File: src/rtl/spi_baud_gen_master.sv
// spi_baud_gen_master
// Master-side SPI transfer timer. A transfer request starts a window of
// exactly BITS SCK periods; during that window M_BaudRate toggles every
// (spr+1) clk cycles and idle is low. At the end of the window the block
// returns to idle and pulses done for one cycle.
//
// Ports:
//   clk        - system clock, all logic on the rising edge
//   rst        - synchronous active-high reset, highest priority
//   start      - transfer request, only looked at while idle
//   abort      - cancels the running transfer at the next edge, no done
//   spr        - half-period select, latched at start
//   M_BaudRate - baud square wave, held low whenever idle
//   idle       - 1 when no transfer is running
//   done       - one-cycle pulse after a transfer completes normally
//   bit_cnt    - SCK periods completed in the current or last transfer
module spi_baud_gen_master #(
    parameter int DIV_W = 8,
    parameter int BITS  = 8,
    parameter int CNT_W = 4
) (
    input  logic             clk,
    input  logic             rst,
    input  logic             start,
    input  logic             abort,
    input  logic [DIV_W-1:0] spr,
    output logic             M_BaudRate,
    output logic             idle,
    output logic             done,
    output logic [CNT_W-1:0] bit_cnt
);

    // half_cnt has to reach 2*BITS-1, which needs one more bit than bit_cnt.
    localparam int HALF_W = CNT_W + 1;
    localparam logic [HALF_W-1:0] LAST_HALF = HALF_W'(2 * BITS - 1);
    localparam logic [CNT_W-1:0]  BITS_VAL  = CNT_W'(BITS);

    typedef enum logic {
        IDLE,
        RUN
    } state_t;

    state_t              state_q, state_d;
    logic [DIV_W-1:0]    div_cnt_q, div_cnt_d;
    logic [HALF_W-1:0]   half_cnt_q, half_cnt_d;
    logic [DIV_W-1:0]    spr_q, spr_d;
    logic                baud_q, baud_d;
    logic                done_q, done_d;
    logic [CNT_W-1:0]    bit_cnt_q, bit_cnt_d;

    always_ff @(posedge clk) begin
        if (rst) begin
            state_q    <= IDLE;
            div_cnt_q  <= '0;
            half_cnt_q <= '0;
            spr_q      <= '0;
            baud_q     <= 1'b0;
            done_q     <= 1'b0;
            bit_cnt_q  <= '0;
        end else begin
            state_q    <= state_d;
            div_cnt_q  <= div_cnt_d;
            half_cnt_q <= half_cnt_d;
            spr_q      <= spr_d;
            baud_q     <= baud_d;
            done_q     <= done_d;
            bit_cnt_q  <= bit_cnt_d;
        end
    end

    always_comb begin
        state_d    = state_q;
        div_cnt_d  = div_cnt_q;
        half_cnt_d = half_cnt_q;
        spr_d      = spr_q;
        baud_d     = baud_q;
        done_d     = 1'b0;
        bit_cnt_d  = bit_cnt_q;

        case (state_q)
            IDLE: begin
                // abort alongside start keeps the block idle.
                if (start && !abort) begin
                    state_d    = RUN;
                    baud_d     = 1'b0;
                    div_cnt_d  = '0;
                    half_cnt_d = '0;
                    bit_cnt_d  = '0;
                    spr_d      = spr;
                end
            end

            RUN: begin
                // abort outranks a coinciding toggle or completion, and the
                // period count is frozen at what was already shown.
                if (abort) begin
                    state_d = IDLE;
                    baud_d  = 1'b0;
                end else if (div_cnt_q == spr_q) begin
                    div_cnt_d  = '0;
                    baud_d     = ~baud_q;
                    half_cnt_d = half_cnt_q + HALF_W'(1);
                    // A 1->0 toggle closes one full SCK period.
                    if (baud_q) begin
                        bit_cnt_d = bit_cnt_q + CNT_W'(1);
                    end
                    if (half_cnt_q == LAST_HALF) begin
                        state_d   = IDLE;
                        baud_d    = 1'b0;
                        done_d    = 1'b1;
                        bit_cnt_d = BITS_VAL;
                    end
                end else begin
                    div_cnt_d = div_cnt_q + DIV_W'(1);
                end
            end

            default: begin
                state_d = IDLE;
            end
        endcase
    end

    assign M_BaudRate = baud_q;
    assign idle       = (state_q == IDLE);
    assign done       = done_q;
    assign bit_cnt    = bit_cnt_q;

endmodule

File: config.mk
export PLATFORM = ihp-sg13g2
export DESIGN_NAME = spi_baud_gen_master
export DESIGN_NICKNAME = d
export VERILOG_FILES = /design/src/rtl/spi_baud_gen_master.sv
export SDC_FILE = /design/constraint.sdc
export NUM_CORES = 1
export LEC_CHECK = 0
export ABC_CLOCK_PERIOD_IN_PS = 2100
export BUFFER_PORTS_ARGS = -buffer_cell sg13g2_buf_4
export CELL_PAD_IN_SITES_DETAIL_PLACEMENT = 0
export CELL_PAD_IN_SITES_GLOBAL_PLACEMENT = 2
export CORE_AREA = 24 24 108 111
export DETAILED_ROUTE_END_ITERATION = 12
export DIE_AREA = 0 0 132 135
export PLACE_DENSITY = 0.95
export RECOVER_POWER = 100
export SLEW_MARGIN = 20
export SYNTH_ARGS = -nofsm -noshare
export SYNTH_HDL_FRONTEND = slang
export SYNTH_SLANG_ARGS = --single-unit
File: constraint.sdc
create_clock -name clk -period 2.1 [get_ports clk]
set_input_delay 0.21 -clock clk [delete_from_list [all_inputs] [get_ports clk]]
set_output_delay 0.21 -clock clk [all_outputs]
set_load 0.03 [all_outputs]
==> results of run 1 <==
-- registers in the layout, summed over array words and instances, names as in the netlist --
| name | flops |
|---|---|
| div_cnt_q | 8 |
| bit_cnt | 4 |
| state_q | 1 |
| done | 1 |
| half_cnt_q | 5 |
| spr_q | 8 |
| M_BaudRate | 1 |
-- layout by cell type, fill, tap and decap left out, drive strengths merged, types with 7 or more instances in the layout --
master  instances
o21ai          11
inv             7
tiehi          28
dfrbpq         28
xor2           13
buf            30
nand3           9
nand2          29
nor2           18
a21oi          16
-- power by group --
part / total [mW] / internal, mW / switching (mW)
clock network: 0.196 / 0.0882 / 0.107
registers: 0.738 / 0.732 / 0.00592
logic: 0.0877 / 0.0364 / 0.0513
-- how the worst min path moves through the flow --
stage               startpoint       end  slack (ns)
finish                  spr[2]  spr_q[2]        0.18
global route            spr[3]  spr_q[3]        0.17
CTS                     spr[3]  spr_q[3]        0.17
detailed placement    spr_q[3]  spr_q[3]        0.31
global placement      spr_q[3]  spr_q[3]        0.30
floorplan                abort      done        0.27
-- stage by stage --
stage	instances	worst slack [ns]	util [%]	instance area, µm²	hold slack, ns
finish	230	0.630	47.1	3290	0.179
global route	230	0.487	47.1	3290	0.168
CTS	230	0.725	48.1	3360	0.171
detailed placement	225	0.741	47.0	3280	0.305
global placement	225	0.774	47.0	3280	0.302
floorplan	205	1.01	-	3080	0.271
-- critical path, cell delays in order (launching register included) --
cell,delay (ns)
dfrbpq_1,0.22
xor2_1,0.11
nor4_1,0.29
and2_1,0.23
buf_1,0.20
mux2_1,0.20
a21o_1,0.11
-- final cells by class --
cell class	instances	area (µm²)
multi-input cells	137	1340
inverters	7	38.1
fillers	445	3700
repair buffers	25	261
clock buffers	5	72.6
flip-flops and latches	28	1370
tie cells	28	203
-- logic make-up after synthesis --
logic type | after synthesis | share of synthesized area, %
mux | 3 | 1.89
flops | 28 | 47.5
simple gates | 86 | 26.2
compound gates | 31 | 10.4
other cells | 1 | 0.252
buf+inv | 12 | 5.09
xor+xnor | 17 | 8.55
-- layer usage --
| layer | GRT usage [%] | routed length (µm) | vias up |
|---|---|---|---|
| Metal5 | 0 | 0 | - |
| Metal4 | 0 | 50 | 0 |
| Metal3 | 6.40 | 2240 | 10 |
| Metal2 | 9.66 | 2590 | 532 |
| Metal1 | - | - | 696 |
==> reports/metrics.yaml, run 1 <==
core_um2: 6990
power.leakage_nw: 238
nNetsFinal: 244
clock_skew_ns: 0.00328
period_needed_ns: 1.47
fanout_violations: 0
clkLatencyLatePin_ns: 0.19
reg2reg_depth: 6
routedWlPerCell_um: 21.2
yosys.area.top_type: "dfrbpq_1"
syn_to_final_growth_pct: 14.0
ant_nets: 0
yosysMostFrequentCell: "nand2_1"
fmax_mhz: 680
maxSlewHeadroom_pct: 86.7
arrival_ns: 1.56
post-dp-hpwl_um: 3880
seq_area_frac_synth_pct: 47.5
synth_ff_type: "dfrbpq_1"
synth_area_um2: 2880
crit_end: "M_BaudRate"
synthTopCellsByCount: "nand2_1 (29), dfrbpq_1 (28), nor2_1 (17), a21oi_1 (15), xor2_1 (13)"
ir_drop_v: 0.00450
die_h_um: 135
cts_sinks: 28
hold_viol: 0
hold_class: "primary input to flop"
grtUsageTotal_pct: 3.91
place_congestion: 0.484
die_w_um: 132
clock-root-buffer: "buf_4"
post-route-period-util_pct: 70.0
num_tap_cells: 0
pin_count: 19
clk_pin_slew_worst_paths_ns: 0.05
start_util_pct: 41.3
dieArea_um2: 17800
worstSetupPathType: "flop to flop"
cts_setup_buffers: 0
r2r_slack_ns: 0.63
wl_um: 4880
worstSetupStartpointType: "flop"
grt_max_degree: 9
cp.required_ns: 2.19
rsz0062_at_grt: "no"
antenna_found_initial: 0
tns_ns: 0
ys_types: 32
power.density_nw_per_um2: 310
cts_hold_buffers: 0
grt_pass1_vias: 1323
grt_overflow: 0
drv_cap: 0
power_mw: 1.02
r2r-end: "M_BaudRate"
crit_fanout: 8
numCtsBuffers: 5
vias: 1238
synth.avg_cell_area_um2: 16.2
drtIter0Drc: 74
hold_path_depth: 3
drc: 0
drive_gt1_share_pct: 8.26
rows: 22
critPathLaunch: "div_cnt_q[5]"
setup_violations: 0
worst_pin_slew_ns: 0.333
cts_tree: "built"
port_buffers: 18
status: "finished, final reports clean"
grt_pass1_wl_um: 7860
viasPerCell: 5.38
slew_violations: 0
r2r-start: "div_cnt_q[5]"
crit_path_end_kind: "flop"
syn_inst: 178
synth.top_cell.area_share_pct: 47.5
htreeDepth: 2
ys_ff_latch: 28
synth_warnings: 1
antenna_cells: 0
cts_resized: 0
ys_top_cells_by_area: "dfrbpq_1 (48%), nand2_1 (7.3%), xor2_1 (6.5%), a21oi_1 (4.7%), nor2_1 (4.3%)"
clk_path_buf_depth: 2
firstDrtPassIters: 5
No activity file was read; power rests on OpenSTA's default activity.
==> run 2, diff against run 1 <==
ABC_AREA = 1   (was not set)
ABC_CLOCK_PERIOD_IN_PS = 1300   (was 2100)
CORE_AREA = 24 24 115 118   (was 24 24 108 111)
DIE_AREA = 0 0 139 142   (was 0 0 132 135)
PLACE_DENSITY = 0.86   (was 0.95)
clock period = 1.3 ns   (was 2.1 ns; I/O delays follow)
==> run 2 against run 1 <==
Against the previous run: area after synthesis shrank 5.0%; core utilization fell by 8.0 points; flip-flop and latch count is the same; count of clock-buffer cells in the layout unchanged; non-clock buffer count shrank 1; clock power is 63% higher; first-iteration DRC count fell by 6.8%; worst setup slack got worse by 0.45 ns; via count shrank 7.8%; wire length shrank 5.7%.
==> reports/metrics.yaml, run 2 <==
status: "finished, final reports clean"
holdWs_ns: 0.0932
fanout_violations: 0
port_buffers: 18
clock-root-buffer: "buf_4"
mostFrequentLayoutCells: "tiehi (28), dfrbpq_1 (27), nand2_1 (21)"
hold_viol: 0
post-dp-hpwl_um: 3670
synth.avg_cell_area_um2: 15.3
yosys.area.top_type: "dfrbpq_1"
clk_pin_slew_worst_paths_ns: 0.05
cp_top_family: "simple AND/OR/NAND/NOR gates"
nNetsFinal: 245
crit_top_cell: "nand2_2"
slew_violations: 0
arrival_ns: 1.19
p_clk_share_pct: 17.9
die_h_um: 142
synth_warnings: 1
grt_overflow: 0
routedWlPerCell_um: 19.9
pwr-share-comb_pct: 12.0
firstDrtPassIters: 3
swShare_pct: 18.8
viasPerCell: 4.94
place_congestion: 0.483
muxShareOfSynthArea_pct: 0
cpMaxStageDelayCell: "dfrbpq_1"
power_mw: 1.78
post-route-period-util_pct: 86.2
synth_compound_area_share_pct: 10.6
power.leakage_nw: 318
ir_drop_v: 0.00575
cp_slowest_stage_delay_ns: 0.24
grt_pass1_vias: 1244
clk_path_buf_depth: 2
crit_path_end_kind: "flop"
finalNonFillerCells: 231
seq_area_frac_synth_pct: 50.1
hold_class: "primary input to flop"
layout_commonest_cell: "tiehi"
synthSimpleGateAreaFrac_pct: 27.0
path_cells: "xnor2_1 > nand2_1 > nor2_1 > nand2_2 > nand2_2 > nand2_2 > nand2_2 > nor2_1"
tns_ns: 0
fillers: 550
p_int_mw: 1.45
grt_pass1_wl_um: 7420
fin_area_um2: 3220
worstSetupPathType: "flop to flop"
setup_violations: 0
drv_cap: 0
clock_skew_ns: 0.00726
worst_pin_slew_ns: 0.177
synth_comb_area_leader: "simple AND/OR/NAND/NOR gates"
synthTopCellsByCount: "dfrbpq_1 (28), nand2_1 (21), a21oi_1 (20), nor2_1 (18), inv_1 (17)"
drc: 0
start_util_pct: 33.3
wl_um: 4600
dp.cells: 226
vias: 1141
synth-xor-area-share_pct: 5.83
synth_area_um2: 2740
fmax_mhz: 892
rows: 24
die_w_um: 139
grtUsageTotal_pct: 3.40
ys_ff_latch: 28
synth.top_cell.area_share_pct: 50.1
crit_fanout: 8
fin_ws_ns: 0.179
num_tap_cells: 0
place_worst_setup_slack_ns: 0.138
core_um2: 8230
rsz0062_at_grt: "no"
grt_max_degree: 9
dieArea_um2: 19700
numCtsBuffers: 5
antenna_cells: 0
syn_to_final_growth_pct: 17.4
cts_sinks: 28
syn_inst: 179
ys_top_cells_by_area: "dfrbpq_1 (50%), a21oi_1 (6.6%), nand2_1 (5.6%), nor2_1 (4.8%), xnor2_1 (4.2%)"
yosysMostFrequentCell: "dfrbpq_1"
period_needed_ns: 1.12
p_seq_share_pct: 70.0
maxSlewHeadroom_pct: 93.0
dpl_cell_area_um2: 3200
worstSetupStartpointType: "flop"
ys_types: 26
ant_nets: 0
htreeDepth: 2
finish.utilization_pct: 39.1
path_buf_inv: 0
drtIter0Drc: 69
cp.required_ns: 1.37
antenna_found_initial: 0
cts_setup_buffers: 0
power.density_nw_per_um2: 554
cts_tree: "built"
synth_ff_type: "dfrbpq_1"
clkLatencyLatePin_ns: 0.20
reg_top3: "div_cnt_q (8), spr_q (8), half_cnt_q (5)"
power_switching_mw: 0.336
drive_gt1_share_pct: 16.0
pin_count: 19
## run 2: power by group through the flow
stage	logic (mW)	registers, mW	clock network (mW)
2_1_floorplan	0.153	1.27	0
3_3_place_gp	0.230	1.26	0
3_5_place_dp	0.231	1.27	0
4_1_cts	0.232	1.25	0.344
5_1_grt	0.247	1.25	0.372
6_report	0.214	1.25	0.320
## run 2: cell type report
class / instances / area, µm² / share of cell area [%]
timing repair buffer: 24 / 261 / 8.13
multi-input combinational: 126 / 1190 / 36.9
sequential: 28 / 1370 / 42.7
tie: 28 / 203 / 6.32
inverter: 20 / 118 / 3.67
clock buffer: 5 / 72.6 / 2.26
## run 2: worst reg2reg max path: cells and delay by family (launching register included)
family | cells | stage delay, ns
xor gates and xnor gates | 1 | 0.11
DFF | 1 | 0.24
and+or+nand+nor | 7 | 0.66
## run 2: path summary, 6_finish.rpt
kind / endpoint / depth (start not counted) / start / slack, ns
worst min register to register: half_cnt_q[3] / 2 / half_cnt_q[3] / 0.31
worst max-delay path: div_cnt_q[7] / 8 / div_cnt_q[0] / 0.18
worst max register to register: div_cnt_q[7] / 8 / div_cnt_q[0] / 0.18
worst min-delay path: spr_q[2] / 3 / spr[2] / 0.09
## run 2: kinds of logic after synthesis
family / count (synthesis)
compound gates: 32
other cells: 1
simple gates: 83
flops: 28
buf+inv: 24
xor+xnor: 11
## run 2: routing by layer
metal,GRT usage (%),vias up,wire length [µm],share of wire (%)
Metal2,8.96,456,2730,59
Metal3,5.09,8,1840,40
Metal4,0.0717,0,39,0.85
Metal5,0,-,0,0
Metal1,-,677,-,-
## run 2: what timing repair did
action / CTS / global route
hold buffers: 0 / 0
endpoints found under the setup margin: 0 / 3
resized for setup: 0 / 1
hold endpoints to repair: 0 / 0
==> run 3, diff against run 2 <==
==> constraint.sdc (replaced) <==
create_clock -name clk -period 1.3 [get_ports clk]
set_input_delay 0.195 -clock clk [delete_from_list [all_inputs] [get_ports clk]]
set_output_delay 0.195 -clock clk [all_outputs]
set_load 0.03 [all_outputs]
==> run 3 against run 2 <==
Against the previous run: wire length fell by 0.89%; total power about the same; design area is essentially flat; largest power group unchanged; critical endpoint is now div_cnt_q[3]; fmax down 3.4%; clock skew fell by 0.0015 ns; register-to-register slack worse by 0.04 ns; flip-flop and latch count is the same.
==> reports/metrics.yaml, run 3 (same netlist as run 2, synthesis figures left out) <==
place_congestion: 0.486
maxSlewHeadroom_pct: 92.2
clock_skew_ns: 0.00576
grt_max_degree: 9
power.leakage_nw: 318
post-route-period-util_pct: 89.2
r2r_slack_ns: 0.14
cts_sinks: 28
r2r-start: "div_cnt_q[0]"
fin_ws_ns: 0.140
port_buffers: 18
fmax_mhz: 862
syn_to_final_growth_pct: 17.3
power.density_nw_per_um2: 555
cts_resized: 0
drc: 0
clock-root-buffer: "buf_4"
tns_ns: 0
vias: 1173
cts_tree: "built"
mostFrequentLayoutCells: "dfrbpq_1 (28), tiehi (28), nand2_1 (21)"
finalNonFillerCells: 232
hold_class: "primary input to flop"
rsz0062_at_grt: "no"
nNetsFinal: 246
dieArea_um2: 19700
start_util_pct: 33.3
hold_path_depth: 3
fin_area_um2: 3210
antenna_cells: 0
grt_pass1_vias: 1290
place_worst_setup_slack_ns: 0.133
clkLatencyLatePin_ns: 0.20
grt_overflow: 0
grtUsageTotal_pct: 3.39
dpl_cell_area_um2: 3200
worst_pin_slew_ns: 0.194
die_h_um: 142
numCtsBuffers: 5
drive_gt1_share_pct: 15.1
pin_count: 19
period_needed_ns: 1.16
wl_um: 4560
crit_path_end_kind: "flop"
ant_nets: 0
post-dp-hpwl_um: 3530
hp-start: "spr[2]"
viasPerCell: 5.06
cp.required_ns: 1.38
antenna_found_initial: 0
reg_top3: "div_cnt_q (8), spr_q (8), half_cnt_q (5)"
rows: 24
dp.cells: 227
cts_hold_buffers: 0
status: "finished, final reports clean"
fanout_violations: 0
core_um2: 8230
firstDrtPassIters: 4
setup_violations: 0
drv_cap: 0
grt_pass1_wl_um: 7470
power_mw: 1.78
ir_drop_v: 0.00506
clk_path_buf_depth: 2
r2r-end: "div_cnt_q[3]"
die_w_um: 139
arrival_ns: 1.24
reg2reg_depth: 8
fillers: 551
drtIter0Drc: 51
htreeDepth: 2
slew_violations: 0
whs_endpoint: "spr_q[2]"
hold_viol: 0
routedWlPerCell_um: 19.7
crit_fanout: 8
cts_setup_buffers: 0
num_tap_cells: 0
worstSetupStartpointType: "flop"
worstSetupPathType: "flop to flop"
clk_pin_slew_worst_paths_ns: 0.05
==> run 3: cell types whose count changed in the layout (fill, tap and decap cells not counted) <==
cell      previous run  this run
dfrbpq_1            27        28
buf_4               17        16
buf_1               12        14
dfrbpq_2             1         0
==> run 3: where the power goes <==
group | internal, mW | switching [mW] | total, mW
clock | 0.142 | 0.178 | 0.321
sequential | 1.22 | 0.0244 | 1.24
combinational | 0.0817 | 0.137 | 0.219
total | 1.44 | 0.339 | 1.78
==> run 3: metal layers <==
| metal | track usage, % | routed length (µm) |
|---|---|---|
| Metal2 | 8.44 | 2570 |
| Metal3 | 5.48 | 1950 |
| Metal4 | 0 | 35 |
| Metal5 | 0 | 0 |
==> run 3: worst max path at each step <==
stage	from	to	slack, ns	cells after the start
2_1_floorplan	state_q	bit_cnt[0]	0.29	9
3_3_place_gp	div_cnt_q[0]	div_cnt_q[2]	0.17	8
3_5_place_dp	start	bit_cnt[0]	0.13	9
4_1_cts	div_cnt_q[0]	div_cnt_q[3]	0.11	8
5_1_grt	div_cnt_q[0]	half_cnt_q[1]	0.01	9
6_report	div_cnt_q[0]	div_cnt_q[3]	0.14	8
==> run 3: critical path: stages, from the launching register on <==
cell and delay [ns]:
dfrbpq_1 0.26, xnor2_1 0.12, nand2_1 0.07, nor2_1 0.08
nand2_2 0.09, nand2_2 0.10, nand2_2 0.14, nand2_2 0.13
nor3_1 0.06
==> run 3: final cells by class <==
class	count	area, µm²	share of cell area, %
Multi-Input combinational cell	126	1190	36.9
Inverter	20	118	3.67
Timing Repair Buffer	25	261	8.13
Tie cell	28	203	6.32
Clock buffer	5	72.6	2.26
Sequential cell	28	1370	42.7
==> run 3: stage by stage <==
stage / hold slack (ns) / utilization, %
4_1_cts: 0.150 / 39.7
6_report: 0.156 / 39.0
3_5_place_dp: 0.305 / 38.8
3_3_place_gp: 0.295 / 38.8
5_1_grt: 0.144 / 39.0
2_1_floorplan: 0.283 / -
